File: src/rtl/calc_pkg.sv
`default_nettype none
// +--------------------------------------------------------------------------+
// | Module   : calc_pkg                                                      |
// | Purpose  : mode/op encodings and FSM state type for calc_seq_core        |
// | Revision : 1.0  initial release                                          |
// +--------------------------------------------------------------------------+
package calc_pkg;

  localparam logic [1:0] MODE_ARITH = 2'd0;
  localparam logic [1:0] MODE_LOGIC = 2'd1;
  localparam logic [1:0] MODE_CMP   = 2'd2;
  localparam logic [1:0] MODE_RSVD  = 2'd3;

  localparam logic [1:0] OP_ADD = 2'd0;
  localparam logic [1:0] OP_SUB = 2'd1;
  localparam logic [1:0] OP_MUL = 2'd2;
  localparam logic [1:0] OP_DIV = 2'd3;

  localparam logic [1:0] OP_AND = 2'd0;
  localparam logic [1:0] OP_OR  = 2'd1;
  localparam logic [1:0] OP_XOR = 2'd2;
  localparam logic [1:0] OP_NOT = 2'd3;

  localparam logic [1:0] OP_EQ = 2'd0;
  localparam logic [1:0] OP_GT = 2'd1;
  localparam logic [1:0] OP_LT = 2'd2;
  localparam logic [1:0] OP_NE = 2'd3;

  typedef enum logic [1:0] {
    ST_IDLE = 2'd0,
    ST_ITER = 2'd1,
    ST_DONE = 2'd2
  } calc_state_t;

endpackage
`default_nettype wire

File: src/rtl/seq_muldiv.sv
`default_nettype none
// +--------------------------------------------------------------------------+
// | Module   : seq_muldiv                                                    |
// | Purpose  : W-cycle shift-add multiplier / restoring divider engine       |
// |            (divider only when CALC_DIV_EN is defined)                    |
// | Revision : 1.0  initial release                                          |
// +--------------------------------------------------------------------------+
module seq_muldiv #(
  parameter int W = 4
) (
  input  logic           clk,
  input  logic           reset,
  input  logic           go,
`ifdef CALC_DIV_EN
  input  logic           sel_div,
`endif
  input  logic [W-1:0]   a,
  input  logic [W-1:0]   b,
  output logic           fin,
  output logic [2*W-1:0] prod
);

  localparam int c_cw = $clog2(W);
  localparam logic [c_cw-1:0] c_last = c_cw'(W - 1);

  // r_p: {accumulator, multiplier} for mul, {remainder, quotient} for div
  logic [2*W-1:0]  r_p;
  logic [W-1:0]    r_m;
  logic [c_cw-1:0] r_cnt;
  logic            r_active;

  logic [W:0]      w_msum;
  logic [2*W-1:0]  w_mnext;
  logic [2*W-1:0]  w_next;

  assign w_msum  = {1'b0, r_p[2*W-1:W]} + (r_p[0] ? {1'b0, r_m} : {(W+1){1'b0}});
  assign w_mnext = {w_msum, r_p[W-1:1]};

`ifdef CALC_DIV_EN
  logic           r_div;
  logic [W:0]     w_shift;
  logic [W:0]     w_dsub;
  logic           w_ge;
  logic [2*W-1:0] w_dnext;

  assign w_shift = {r_p[2*W-1:W], r_p[W-1]};
  assign w_dsub  = w_shift - {1'b0, r_m};
  assign w_ge    = w_shift[W] | ~w_dsub[W];
  assign w_dnext = w_ge ? {w_dsub[W-1:0], r_p[W-2:0], 1'b1}
                        : {w_shift[W-1:0], r_p[W-2:0], 1'b0};
  assign w_next  = r_div ? w_dnext : w_mnext;
`else
  assign w_next  = w_mnext;
`endif

  always_ff @(posedge clk) begin
    if (reset) begin
      r_p      <= '0;
      r_m      <= '0;
      r_cnt    <= '0;
      r_active <= 1'b0;
`ifdef CALC_DIV_EN
      r_div    <= 1'b0;
`endif
    end else if (go) begin
      r_cnt    <= '0;
      r_active <= 1'b1;
`ifdef CALC_DIV_EN
      r_div    <= sel_div;
      r_p      <= {{W{1'b0}}, sel_div ? a : b};
      r_m      <= sel_div ? b : a;
`else
      r_p      <= {{W{1'b0}}, b};
      r_m      <= a;
`endif
    end else if (r_active) begin
      r_p <= w_next;
      if (r_cnt == c_last) begin
        r_active <= 1'b0;
      end else begin
        r_cnt <= r_cnt + 1'b1;
      end
    end
  end

  // fin is high in the cycle whose closing edge performs the last step
  assign fin  = r_active && (r_cnt == c_last);
  assign prod = r_p;

endmodule
`default_nettype wire

File: src/rtl/calc_seq_core.sv
`default_nettype none
// +--------------------------------------------------------------------------+
// | Module   : calc_seq_core                                                 |
// | Purpose  : clocked calculator datapath; CALC_DIV_EN enables the divider  |
// | Revision : 1.0  initial release                                          |
// +--------------------------------------------------------------------------+
module calc_seq_core
  import calc_pkg::*;
#(
  parameter int W = 4
) (
  input  logic           clk,
  input  logic           reset,
  input  logic           start,
  input  logic [1:0]     mode,
  input  logic [1:0]     op,
  input  logic [W-1:0]   x,
  input  logic [W-1:0]   y,
  output logic           busy,
  output logic           done,
  output logic [2*W-1:0] result,
  output logic           ovf,
  output logic           err,
  output logic [1:0]     mode_q,
  output logic [1:0]     op_q
);

  calc_state_t    r_state;
  logic [W-1:0]   r_x;
  logic [W-1:0]   r_y;
  logic [1:0]     r_mode;
  logic [1:0]     r_op;

  logic           w_need_iter;
  logic           w_go;
  logic           w_fin;
  logic [2*W-1:0] w_prod;
  logic [W:0]     w_sum;
  logic [W:0]     w_diff;
  logic [2*W-1:0] w_res;
  logic           w_ovf;
  logic           w_err;

`ifdef CALC_DIV_EN
  assign w_need_iter = (mode == MODE_ARITH) &&
                       ((op == OP_MUL) || ((op == OP_DIV) && (y != '0)));
`else
  assign w_need_iter = (mode == MODE_ARITH) && (op == OP_MUL);
`endif

  assign w_go = (r_state == ST_IDLE) && start && w_need_iter;

  // engine loads straight from the ports on the accepting edge
  seq_muldiv #(.W(W)) u_muldiv (
    .clk     (clk),
    .reset   (reset),
    .go      (w_go),
`ifdef CALC_DIV_EN
    .sel_div (op == OP_DIV),
`endif
    .a       (x),
    .b       (y),
    .fin     (w_fin),
    .prod    (w_prod)
  );

  assign w_sum  = {1'b0, r_x} + {1'b0, r_y};
  assign w_diff = {1'b0, r_x} - {1'b0, r_y};

  always_comb begin
    w_res = '0;
    w_ovf = 1'b0;
    w_err = 1'b0;
    case (r_mode)
      MODE_ARITH: begin
        case (r_op)
          OP_ADD: begin
            w_res = {{W{1'b0}}, w_sum[W-1:0]};
            w_ovf = w_sum[W];
          end
          OP_SUB: begin
            w_res = {{W{1'b0}}, w_diff[W-1:0]};
            w_ovf = w_diff[W];
          end
          OP_MUL: w_res = w_prod;
          OP_DIV: begin
`ifdef CALC_DIV_EN
            if (r_y == '0) begin
              w_res = {r_x, {W{1'b1}}};
              w_err = 1'b1;
            end else begin
              w_res = w_prod;
            end
`else
            w_err = 1'b1;
`endif
          end
        endcase
      end
      MODE_LOGIC: begin
        case (r_op)
          OP_AND: w_res = {{W{1'b0}}, r_x & r_y};
          OP_OR:  w_res = {{W{1'b0}}, r_x | r_y};
          OP_XOR: w_res = {{W{1'b0}}, r_x ^ r_y};
          OP_NOT: w_res = {{W{1'b0}}, ~r_x};
        endcase
      end
      MODE_CMP: begin
        case (r_op)
          OP_EQ: w_res = {{(2*W-1){1'b0}}, (r_x == r_y)};
          OP_GT: w_res = {{(2*W-1){1'b0}}, (r_x >  r_y)};
          OP_LT: w_res = {{(2*W-1){1'b0}}, (r_x <  r_y)};
          OP_NE: w_res = {{(2*W-1){1'b0}}, (r_x != r_y)};
        endcase
      end
      MODE_RSVD: w_err = 1'b1;
    endcase
  end

  always_ff @(posedge clk) begin
    if (reset) begin
      r_state <= ST_IDLE;
      r_x     <= '0;
      r_y     <= '0;
      r_mode  <= '0;
      r_op    <= '0;
      busy    <= 1'b0;
      done    <= 1'b0;
      result  <= '0;
      ovf     <= 1'b0;
      err     <= 1'b0;
      mode_q  <= '0;
      op_q    <= '0;
    end else begin
      case (r_state)
        ST_IDLE: begin
          done <= 1'b0;
          if (start) begin
            r_x     <= x;
            r_y     <= y;
            r_mode  <= mode;
            r_op    <= op;
            busy    <= 1'b1;
            r_state <= w_need_iter ? ST_ITER : ST_DONE;
          end
        end
        ST_ITER: begin
          if (w_fin) begin
            r_state <= ST_DONE;
          end
        end
        ST_DONE: begin
          result  <= w_res;
          ovf     <= w_ovf;
          err     <= w_err;
          mode_q  <= r_mode;
          op_q    <= r_op;
          done    <= 1'b1;
          busy    <= 1'b0;
          r_state <= ST_IDLE;
        end
        default: r_state <= ST_IDLE;
      endcase
    end
  end

endmodule
`default_nettype wire

File: config.mk
export PLATFORM = asap7
export DESIGN_NAME = calc_seq_core
export DESIGN_NICKNAME = d
export VERILOG_FILES = /design/src/rtl/calc_pkg.sv /design/src/rtl/seq_muldiv.sv /design/src/rtl/calc_seq_core.sv
export SDC_FILE = /design/constraint.sdc
export NUM_CORES = 1
export LEC_CHECK = 0
export BUFFER_PORTS_ARGS = -buffer_cell BUFx2_ASAP7_75t_R
export CAP_MARGIN = 0
export CORE_MARGIN = 1
export CORE_UTILIZATION = 41
export CORNER = BC
export DETAILED_ROUTE_END_ITERATION = 7
export GPL_TIMING_DRIVEN = 0
export PLACE_DENSITY = 0.61
export SLEW_MARGIN = 20
export SYNTH_ARGS = -nofsm -noshare
export SYNTH_HDL_FRONTEND = slang
export SYNTH_SLANG_ARGS = --single-unit
export TNS_END_PERCENT = 20
File: constraint.sdc
# times in ps, capacitances in fF
create_clock -name clk -period 680 [get_ports clk]
set_input_delay 34 -clock clk [delete_from_list [all_inputs] [get_ports clk]]
set_output_delay 34 -clock clk [all_outputs]
set_load 5 [all_outputs]
; ---- After elaboration in Yosys (flattened, before gate mapping)
; Index checks and enable logic that the tools add are counted.
[op_classes]
add_sub_neg = 4
n_lt_le_gt_ge = 2
n_eq_ne = 14
muxes = 21
bitwise = 5
reduce_logical = 15
[ops]
columns = op, n
row1 = $pmux 8 s4, 2
row2 = $pmux 8 s3, 2
row3 = $eq 2x2->1 const B, 7
row4 = $mux 4, 3
row5 = $add 4x4->5, 2
row6 = $logic_not 2->1, 4
row7 = $pmux 1 s2, 4
row8 = $reduce_and 2->1, 4
row9 = $eq 2x1->1 const B, 3
row10 = $mux 1, 6
row11 = $mux 2, 3
row12 = $sub 4x4->5, 1
row13 = $and 4x4->4, 1
row14 = $eq 4x4->1, 1
row15 = $gt 4x4->1, 1
row16 = $logic_and 1x1->1, 4
row17 = $lt 4x4->1, 1
row18 = $ne 4x4->1, 1
row19 = $not 4->4, 1
row20 = $or 4x4->4, 1
row21 = $pmux 2 s2, 1
row22 = $reduce_bool 2->1, 2
row23 = $xor 4x4->4, 1
row24 = $add 2x1->2 const B, 1
row25 = 4 further kinds, 4
[word_totals]
ff_bits = 45
inputBits = 15
out_inout_bits = 16
word_cells = 78

; ---- Depth between registers and ports, before layout
; Gate-level depths: netlist of the first run.
[logic_depth]
depth_word = 5
depth_mapped = 11

; ---- Hierarchy
; Synthesis of the first run repeated with hierarchy kept, for this count alone.
[unflattened]
hier_cells = 292
area_unflattened_um2 = 37.281
[by_module_without_submodules]
columns = module, instances, cells_per_inst, area_per_inst_um2, seq_area_each_um2
row1 = calc_seq_core, 1, 199, 25.311, 8.748
row2 = seq_muldiv, 1, 93, 11.970, 4.374

; ---- Worst setup path after synthesis of the first run
; OpenSTA, ideal clock, no wires.
[synth_path]
path_kind = register to register
startpoint = register r_y[1]
endpoint = register result[3]
setup_ps = 13.8
t_arrival_ps = 237.4
required_time_ps = 666.2
path_slack_ps = 428.8
path_stages_with_launch = 11
synth_period_minus_slack_ps = 251.2
cell_sequence = DFFHQNx1 INVx1 OA211x2 AO21x1 MAJx2 FAx1 INVx1 OR3x1 AND4x1 OA211x2 AOI211x1
[synth_between]
elab_chain_len = 3
word_cells_on_any_way = 4
classes_between = add/sub (2) / mux (2)
[synth_lines]
columns = item, line
row1 = from (decl), calc_seq_core.sv:30  ; logic [W-1:0] r_y;
row2 = from (signal assigned), calc_seq_core.sv:140  ; r_y <= y;
row3 = $sub 4x4->5 / $add 4x4->5 (equally long branches), "calc_seq_core.sv:68, calc_seq_core.sv:67"
row4 = $pmux 8 s3 (*), calc_seq_core.sv:76  ; case (r_op)
row5 = $pmux 8 s3 (*), calc_seq_core.sv:74  ; case (r_mode)
row6 = to (signal assigned), calc_seq_core.sv:153  ; result <= w_res;
row7 = to (decl), calc_seq_core.sv:21  ; output logic [2*W-1:0] result,
; Every way passes the cells marked *; elsewhere a longest branch is shown, timed or not.
; A chain may end at the register's enable or synchronous reset.

; ---- Worst setup path after layout of the first run
; Ends and elaborated chain as after synthesis.

==> results of run 1 <==
[cells by family after synthesis]
family	Yosys count	share of synthesized area, %
compound gates	83	26.6
xor+xnor	6	2.65
buf+inv	63	9.57
flops	45	36.2
simple gates	75	19.2
fa+ha+maj	12	5.75
[sequential cells by signal, indices dropped and copies added (netlist names), 2 cells and up]
| register | cells |
|---|---|
| u_muldiv.prod | 8 |
| r_mode | 2 |
| r_y | 4 |
| result | 8 |
| r_op | 2 |
| u_muldiv.r_cnt | 2 |
| u_muldiv.r_m | 4 |
| r_state | 2 |
| mode_q | 2 |
| op_q | 2 |
| r_x | 4 |
[final cells by class]
type / count / area (um2) / area share (%)
multi-input combinational: 176 / 19.7 / 47.8
sequential: 45 / 13.1 / 31.9
timing repair buffer: 29 / 2.11 / 5.14
tap: 68 / 1.98 / 4.82
inverter: 44 / 1.92 / 4.68
buffer: 19 / 1.55 / 3.75
clock buffer: 7 / 0.714 / 1.74
clock inverter: 1 / 0.102 / 0.248
[worst max path at each step]
stage / slack (ps) / cells after the start / endpoint / startpoint
2_1_floorplan: 429 / 10 / result[3]$_SDFFE_PP0P_ / r_y[1]$_SDFFE_PP0P_
3_5_place_dp: 416 / 10 / result[3]$_SDFFE_PP0P_ / r_y[1]$_SDFFE_PP0P_
4_1_cts: 410 / 10 / result[3]$_SDFFE_PP0P_ / r_y[1]$_SDFFE_PP0P_
5_1_grt: 399 / 10 / result[3]$_SDFFE_PP0P_ / r_y[1]$_SDFFE_PP0P_
6_report: 410 / 10 / result[3]$_SDFFE_PP0P_ / r_y[1]$_SDFFE_PP0P_
3_3_place_gp: 418 / 10 / result[3]$_SDFFE_PP0P_ / r_y[1]$_SDFFE_PP0P_
[cell usage after synthesis]
master	number	share of area, %
DFFHQNx1	45	36
INVx1	44	5.3
OA211x2	39	13
NAND2x1	31	7.5
AO21x1	18	4.3
BUFx2	16	3.2
OR3x1	10	2.4
OA21x2	9	2.5
AND3x1	7	1.7
AOI211x1	7	3.4
FAx1	7	3.9
NOR2x1	7	1.7
MAJx2	5	1.8
OAI22x1	5	2.0
OR2x2	5	1.2
OR4x1	5	1.4
XOR2x2	5	2.2
AND2x2	4	0.97
AND4x1	3	0.84
AO22x1	2	0.72
BUFx6f	2	0.80
AND2x4	1	0.40
AO221x1	1	0.40
AOI21x1	1	0.32
BUFx3	1	0.24
NAND3x2	1	0.80
OAI21x1	1	0.32
OR5x1	1	0.32
XNOR2x2	1	0.44
[layer usage]
| metal | vias to the layer above | part of all wire (%) |
|---|---|---|
| M1 | 1025 | - |
| M2 | 1396 | 44 |
| M3 | 121 | 46 |
| M4 | 14 | 7.5 |
| M5 | 0 | 2.0 |
| M6 | 0 | 0 |
| M7 | - | 0 |
[critical path: cells and delay by family (launching register included)]
family                   cells  cell delay, ps
AO/OA/AOI/OAI                4              77
flip-flops                   1              66
adder cells (fa/ha/maj)      2              49
AND/OR/NAND/NOR              2              34
buffers and inverters        2              31
[power by group]
part	internal, W	switching [W]	leakage (nW)
logic	0.0000282	0.0000296	18.0
registers	0.000106	0.00000559	7.34
clock network	0.0000250	0.0000353	0.614
total	0.000159	0.0000705	26.0
[per-stage QoR]
| step | hold slack, ps | power [W] | utilization (%) | instance area [um2] |
|---|---|---|---|---|
| after CTS | 3.89 | 0.000230 | 48.0 | 41.2 |
| after floorplan | 34.5 | 0.000164 | - | 36.2 |
| final | 4.33 | 0.000230 | 48.0 | 41.2 |
| after global routing | 3.42 | 0.000236 | 48.0 | 41.2 |
| after detailed placement | 35.7 | 0.000173 | 47.0 | 40.3 |
| after global placement | 35.2 | 0.000173 | 47.0 | 40.3 |
==> flow_summary_export.csv, run 1 <==
group,metric,value,unit
routing,viasPerCell,6.57,
timing,slew_viol_final,0,
clock_network,clock_latency,42,ps
routing,routedWlPerCell,1.81,um
clock_network,clk_path_buf_depth,2,
placed_design,placedCellCount,381,
cells_and_area,final_cell_mix,"BUFx2, DFFHQNx1, INVx1",
worst_setup_path,critPathMaxStageDelay,66,ps
clock_network,cts_sinks,45,
timing,fin_skew,4.43,ps
placed_design,dp_hpwl,547,um
routing,vias,2556,
global_routing,grtUsagem2,16.6,%
cells_and_area,area_delta_synth_final,13.6,%
worst_hold_path,worstHoldStart,"reset",
worst_setup_path,critPathLaunchType,"flop",
synth,synth_seq_cells,45,
timing,grt_setup_unrepaired,"false",
floorplanning,rows,34,
worst_setup_path,cp_data_required_time,710,ps
timing,finalSetupTns,0,ps
global_routing,grt_pass1_vias,2365,
clock_network,cts_max_level,2,
cells_and_area,num-fill-cells,455,
routing,postRouteAntennaNets,0,
power_and_ir_drop,peakVddDrop,1.36,mV
clock_network,cts_buffers,5,
clock_network,post-cts-setup-buffers,0,
clock_network,cts_root_buf,"BUFx2",
floorplanning,die_x,11.4,um
floorplanning,start_util,42.3,%
worst_hold_path,hold_class,"in2reg",
worst_setup_path,regToRegStartpoint,"r_y[1]$_SDFFE_PP0P_",
synth,synth_seq_area_share,36.2,%
worst_setup_path,end_kind,"flop",
routing,drt_iter0_drc,48,
worst_setup_path,reg2reg_depth,10,
cells_and_area,layout-drive-gt1-share,39.3,%
timing,fmax,3700,MHz
worst_setup_path,crit_slowest_cell,"DFFHQNx1",
global_routing,grt_max_degree,15,
clock_network,path_clk_slew,33,ps
cells_and_area,final_common_cell,"BUFx2",
global_routing,grt_usage,6.62,%
timing,max_slew.worst_pin.slew,60.9,ps
global_routing,grt_use_m3,12.0,%
timing,min_period,270,ps
cells_and_area,nets,342,
global_routing,grt_pass1_wl,1140,um
synth,syn_nets,306,
timing,slew_headroom,81.0,%
worst_hold_path,min_to,"ovf$_SDFFE_PP0P_",
outcome,outcome,"finished, final reports clean",
flow_run,drv_cap,0,
routing,wl_m4,53,um
floorplanning,fp.dieH,11.4,um
routing,drc,0,
placed_design,dpl_worst_slack,416,ps
routing,drtPass1Iterations,4,
routing,wl,703,um
cells_and_area,antenna_cells,0,
worst_setup_path,critical_path_peak_fanout,6,
placed_design,routabilityCongestion,0.603,
cells_and_area,instances_no_fill,389,
power_and_ir_drop,p_leak,26.0,nW
worst_setup_path,cp_cell_sequence,"INVx1, OA211x2, AO21x1, MAJx2, FAx1, INVx1, OR3x1, AND4x1, OA211x2, AOI211x1",
worst_setup_path,crit_type,"reg2reg",
synth,yosys_warnings,1,
global_routing,globalRoutem4Util,2.31,%
worst_hold_path,whs_path_depth,2,
clock_network,cts_hold_buf,0,
timing,min_period_over_period,39.7,%
clock_network,cts_resized,0,
worst_setup_path,rrSetupSlack,410,ps
worst_setup_path,r2r_end,"result[3]$_SDFFE_PP0P_",
synth,syn_inst,284,
routing,wl_m2,312,um
timing,setup_slack,410,ps
timing,hold_viol,0,
worst_setup_path,worstPathArrival,300,ps
global_routing,grt-ovfl-total,0,
power_and_ir_drop,cellPowerDensity,5580,nW/um2
floorplanning,core_area,85.8,um2
synth,avgSynthCellArea,0.128,um2
routing,wl_m3,323,um
placed_design,port-buffer-count,29,
synth,syn_area,36.2,um2
synth,yosysUniqueCellTypes,29,
clock_network,cts_tree,"done",
floorplanning,io-pin-count,31,
global_routing,grt-busiest-layer,"M2",
timing,setup_viol,0,
floorplanning,die_area,130,um2
Note: power is estimated with default switching activity, not from simulation.
==> run 2: changes to the inputs <==
ABC_AREA = 1   (was not set)
clock period = 270 ps   (was 680 ps; I/O delays follow)
==> flow_summary_export.csv, run 2 <==
group,metric,value,unit
routing,routedWlPerCell,1.64,um
floorplanning,core_area,95.0,um2
global_routing,grt_pass1_wl,1210,um
floorplanning,io-pin-count,31,
placed_design,placedCellCount,414,
floorplanning,start_util,41.9,%
timing,fmax,4460,MHz
clock_network,cts_resized,0,
global_routing,grt_max_degree,14,
clock_network,cts_tree,"done",
placed_design,routabilityCongestion,0.556,
synth,post-synth-top-area-cell,"DFFHQNx1",
timing,finalSetupTns,0,ps
cells_and_area,final_util,49.0,%
clock_network,cts_sinks,45,
timing,min_period,224,ps
placed_design,dp_hpwl,576,um
timing,min_period_over_period,83.1,%
clock_network,clock_latency,42,ps
cells_and_area,antenna_cells,0,
worst_setup_path,cp_cell_sequence,"BUFx3, INVx1, NOR2x1, MAJx2, AOI21x1, FAx1, AND2x2, AO21x1, OAI21x1, NAND2x1, AOI21x1",
cells_and_area,layout-drive-gt1-share,40.8,%
synth,syn_nets,335,
floorplanning,die_area,140,um2
worst_setup_path,worstPathArrival,258,ps
synth,synthTopCellsByArea,"DFFHQNx1, OA21x2, AOI21x1",
timing,fin_skew,4.39,ps
cells_and_area,final_common_cell,"BUFx2",
worst_setup_path,critPathLaunchType,"flop",
timing,slew_headroom,84.5,%
synth,syn_area,39.8,um2
cells_and_area,final_cell_mix,"BUFx2, INVx1, DFFHQNx1",
timing,grt_setup_unrepaired,"false",
worst_setup_path,crit_type,"reg2reg",
synth,yosysTopAreaCellShare,33.0,%
flow_run,drv_cap,0,
global_routing,grt_pass1_vias,2618,
cells_and_area,nets,394,
clock_network,cts_buffers,5,
synth,yosys.area_share.simple,19.3,%
synth,synthAdderAreaFrac,4.25,%
cells_and_area,final_area,46.6,um2
synth,yosysUniqueCellTypes,38,
global_routing,grt_usage,6.78,%
routing,drtPass1Iterations,2,
synth,yosys_warnings,1,
floorplanning,die_x,11.8,um
clock_network,clk_path_buf_depth,2,
floorplanning,rows,36,
timing,hold_viol,0,
routing,drc,0,
synth,synth_compound_area_share,26.6,%
timing,max_slew.worst_pin.slew,49.5,ps
synth,synth_seq_area_share,33.0,%
worst_setup_path,critical_path_peak_fanout,6,
floorplanning,fp.dieH,11.8,um
worst_setup_path,crit_slowest_cell,"DFFHQNx1",
synth,ys_top_cells_by_count,"INVx1, DFFHQNx1, NOR2x1, OA21x2, AOI21x1",
timing,setup_viol,0,
routing,viasPerCell,6.03,
worst_setup_path,end_kind,"flop",
worst_setup_path,cp_data_required_time,304,ps
worst_setup_path,crit_family,"flip-flops",
clock_network,post-cts-setup-buffers,0,
synth,syn_inst,313,
cells_and_area,instances_no_fill,445,
cells_and_area,area_delta_synth_final,17.1,%
placed_design,post_dp_cell_area,44.0,um2
outcome,outcome,"finished, final reports clean",
placed_design,port-buffer-count,29,
global_routing,grt-ovfl-total,0,
worst_hold_path,hold_class,"in2reg",
synth,synth_flop_cell,"DFFHQNx1",
power_and_ir_drop,p_leak,30.1,nW
clock_network,path_clk_slew,31,ps
clock_network,cts_hold_buf,22,
synth,async_flop_share,0,%
synth,yosys.area_share.xor_xnor,5.32,%
cells_and_area,num-fill-cells,532,
synth,synthMostInstantiatedCell,"INVx1",
routing,wl,730,um
routing,drt_iter0_drc,46,
clock_network,cts_root_buf,"BUFx2",
routing,postRouteAntennaNets,0,
worst_setup_path,path_common_cell,"AOI21x1",
clock_network,cts_max_level,2,
synth,synth_seq_cells,45,
synth,synth_comb_area_leader,"compound AO/OA/AOI/OAI gates",
synth,avgSynthCellArea,0.127,um2
worst_setup_path,cp_num_buf_inv,2,
power_and_ir_drop,cellPowerDensity,13500,nW/um2
power_and_ir_drop,peakVddDrop,3.75,mV
timing,slew_viol_final,0,
routing,vias,2682,
worst_setup_path,critPathMaxStageDelay,56,ps
[run 2: cell types whose count changed after synthesis, sizes merged, moves of 10 or more]
cell   change
OAI21     +10
OA21      +19
INV       +10
AOI21     +20
NAND2     -11
OA211     -34
NOR2      +23
[run 2: kinds of logic after synthesis]
group / Yosys count
compound gates: 96
fa+ha+maj: 9
xor+xnor: 13
buf+inv: 69
simple gates: 81
flops: 45
[run 2: worst paths after layout]
check | cells after the start | startpoint | slack (ps) | to
worst max-delay path | 11 | r_y[1]$_SDFFE_PP0P_ | 46 | result[0]$_SDFFE_PP0P_
worst min-delay path | 4 | reset | 5 | result[0]$_SDFFE_PP0P_
worst max register to register | 11 | r_y[1]$_SDFFE_PP0P_ | 46 | result[0]$_SDFFE_PP0P_
worst min register to register | 2 | err$_SDFFE_PP0P_ | 44 | err$_SDFFE_PP0P_
[run 2: stage by stage]
step	total power, W	setup slack, ps	hold slack [ps]
after floorplan	0.000443	56.1	19.1
after global placement	0.000466	47.1	32.0
after detailed placement	0.000467	46.6	32.1
after CTS	0.000631	46.2	0.00312
after global routing	0.000648	38.8	3.96
final	0.000627	45.6	4.91
[run 2: layout make-up]
type / count / area (um2) / area share [%]
flip-flops and latches: 45 / 13.1 / 28.2
well taps: 72 / 2.10 / 4.51
clock buffers: 8 / 0.904 / 1.94
multi-input cells: 199 / 22.1 / 47.4
repair buffers: 52 / 3.79 / 8.14
inverters: 54 / 2.71 / 5.82
plain buffers: 15 / 1.88 / 4.04
[run 2: metal layers]
| metal | global-route usage, % | part of all wire [%] | wire, um |
|---|---|---|---|
| M2 | 15.4 | 43 | 311 |
| M7 | 0 | 0 | 0 |
| M5 | 2.08 | 3.8 | 28 |
| M4 | 1.86 | 4.4 | 32 |
| M3 | 13.7 | 49 | 357 |
| M6 | 0 | 0 | 0 |
[run 2: report_power, final]
group	internal, W	leakage (nW)	switching [W]
Clock	0.0000802	0.718	0.0000835
Combinational	0.0000881	22.1	0.0000971
Sequential	0.000265	7.35	0.0000128
Total	0.000433	30.1	0.000193
[run 2: tightest hold or removal path, cell delays in order]
cell and delay (ps):
BUFx2 10, BUFx3 18, AO21x1 14, AOI21x1 5
==> run 3: changes to the inputs <==
clock period = 220 ps   (was 270 ps; I/O delays follow)
==> flow_summary_export.csv, run 3 (synthesized netlist as in run 2, its figures left out) <==
group,metric,value,unit
outcome,outcome,"finished, final reports clean",
worst_setup_path,crit_type,"reg2reg",
power_and_ir_drop,power.share.clock,26.1,%
cells_and_area,nets,397,
timing,fin_skew,4.30,ps
timing,fmax,4690,MHz
worst_setup_path,end_kind,"flop",
global_routing,grt-ovfl-total,0,
placed_design,post_dp_cell_area,44.0,um2
floorplanning,die_x,11.8,um
timing,finalSetupTns,0,ps
cells_and_area,final_common_cell,"BUFx2",
routing,drc,0,
global_routing,grt_pass1_wl,1210,um
cells_and_area,multi_input_area,22.1,um2
power_and_ir_drop,seqPwrFrac,44.2,%
timing,slew_viol_final,0,
worst_setup_path,crit_family,"adder cells",
cells_and_area,instances_no_fill,448,
clock_network,cts_buffers,5,
worst_setup_path,critPathLaunchType,"flop",
worst_hold_path,hold_class,"in2reg",
timing,setup_viol,0,
clock_network,cts_sinks,45,
worst_setup_path,cp_data_required_time,256,ps
routing,drtPass1Iterations,4,
routing,wl,729,um
timing,slew_headroom,84.5,%
routing,postRouteAntennaNets,0,
worst_setup_path,critPathMaxStageDelay,43,ps
cells_and_area,layout-drive-gt1-share,41.8,%
worst_setup_path,path_common_cell,"FAx1",
floorplanning,io-pin-count,31,
clock_network,cts_tree,"done",
timing,min_period,213,ps
clock_network,cts_max_level,2,
clock_network,cts_root_buf,"BUFx2",
timing,grt_setup_unrepaired,"true",
floorplanning,fp.dieH,11.8,um
cells_and_area,final_area,46.9,um2
cells_and_area,area_delta_synth_final,18.0,%
placed_design,dp_hpwl,576,um
placed_design,port-buffer-count,29,
floorplanning,die_area,140,um2
power_and_ir_drop,p_leak,30.8,nW
clock_network,clk_path_buf_depth,2,
placed_design,routabilityCongestion,0.556,
routing,vias,2728,
placed_design,placedCellCount,414,
worst_setup_path,critical_path_peak_fanout,4,
clock_network,clock_latency,42,ps
clock_network,path_clk_slew,31,ps
cells_and_area,antenna_cells,0,
routing,drt_iter0_drc,50,
worst_setup_path,cp_cell_sequence,"BUFx6f, NOR2x1, AND2x2, FAx1, INVx1, FAx1, FAx1, AO21x1, AND3x1",
timing,hold_viol,0,
routing,routedWlPerCell,1.63,um
power_and_ir_drop,peakVddDrop,4.61,mV
cells_and_area,num-fill-cells,531,
timing,min_period_over_period,96.8,%
floorplanning,core_area,95.0,um2
worst_setup_path,crit_slowest_cell,"DFFHQNx1",
worst_setup_path,cp_num_buf_inv,2,
power_and_ir_drop,comb_power_share,29.8,%
worst_setup_path,worstPathArrival,249,ps
global_routing,grt_pass1_vias,2623,
power_and_ir_drop,p_switching,0.000238,W
power_and_ir_drop,cellPowerDensity,16400,nW/um2
cells_and_area,seq_area,13.2,um2
routing,viasPerCell,6.09,
flow_run,drv_cap,0,
power_and_ir_drop,p_sw_share,30.8,%
floorplanning,rows,36,
cells_and_area,final_cell_mix,"BUFx2, INVx1, DFFHQNx1",
floorplanning,start_util,41.9,%
power_and_ir_drop,internal-power,0.000534,W
global_routing,grt_usage,6.80,%
timing,max_slew.worst_pin.slew,49.6,ps
global_routing,grt_max_degree,14,
[run 3: cell count changes in the layout (fill, tap and decap cells not counted)]
cell / delta
DFFHQNx1: -2
DFFHQNx2: +2
BUFx3: +3
BUFx6f: +1
BUFx2: -1
[run 3: worst paths after layout]
check / depth (start not counted) / endpoint / startpoint / slack, ps
setup / recovery: 9 / u_muldiv.prod[6]$_SDFFE_PP0P_ / u_muldiv.prod[0]$_SDFFE_PP0P_ / 7
hold / removal: 4 / result[0]$_SDFFE_PP0P_ / reset / 2
setup reg to reg: 9 / u_muldiv.prod[6]$_SDFFE_PP0P_ / u_muldiv.prod[0]$_SDFFE_PP0P_ / 7
hold reg to reg: 2 / err$_SDFFE_PP0P_ / err$_SDFFE_PP0P_ / 44
[run 3: metal layers]
metal	GRT usage, %	share of wire [%]	wire, um	vias to the layer above
M1	-	-	-	1118
M2	15.5	42	307	1478
M3	13.8	49	356	103
M4	1.80	5.1	37	29
M5	2.08	3.8	28	0
M6	0	0	0	0
M7	0	0	0	-
[run 3: power by group through the flow]
stage	logic, W	clock network (W)	registers (W)
6_report	0.000230	0.000201	0.000341
5_1_grt	0.000240	0.000215	0.000342
4_1_cts	0.000230	0.000205	0.000340
3_5_place_dp	0.000220	0	0.000353
3_3_place_gp	0.000219	0	0.000353
2_1_floorplan	0.000192	0	0.000352
[run 3: worst register-to-register path, stage delays in order, from the launching register on]
cell and delay [ps]:
DFFHQNx1 43, BUFx6f 15, NOR2x1 11, AND2x2 19, FAx1 14, INVx1 13
FAx1 25, FAx1 34, AO21x1 16, AND3x1 17
[run 3: metrics by stage]
stage          hold slack (ps)  worst slack [ps]  power, W  utilization (%)
2_1_floorplan             16.6              6.10  0.000544                -
3_3_place_gp              29.5             -2.89  0.000572             46.3
3_5_place_dp              29.6             -3.38  0.000573             46.3
4_1_cts                   2.91             0.433  0.000776             49.1
5_1_grt                   1.46             -1.73  0.000797             49.4
6_report                  2.30              7.00  0.000771             49.4
[run 3: cell type report]
class	count	share of cell area, %
Buffer	15	4.16
Clock buffer	8	1.93
Inverter	54	5.78
Multi-Input combinational cell	199	47.0
Sequential cell	45	28.0
Tap cell	72	4.47
Timing Repair Buffer	55	8.64
[run 3: timing repair]
| action | 4_1_cts | 5_1_grt |
|---|---|---|
| setup endpoints to repair | 1 | 2 |
| cloned | 0 | 0 |
| pin swaps | 0 | 3 |
| resized for setup | 1 | 3 |
| hold buffers | 23 | 0 |
| hold endpoints to repair | 23 | 0 |
| setup buffers | 1 | 2 |
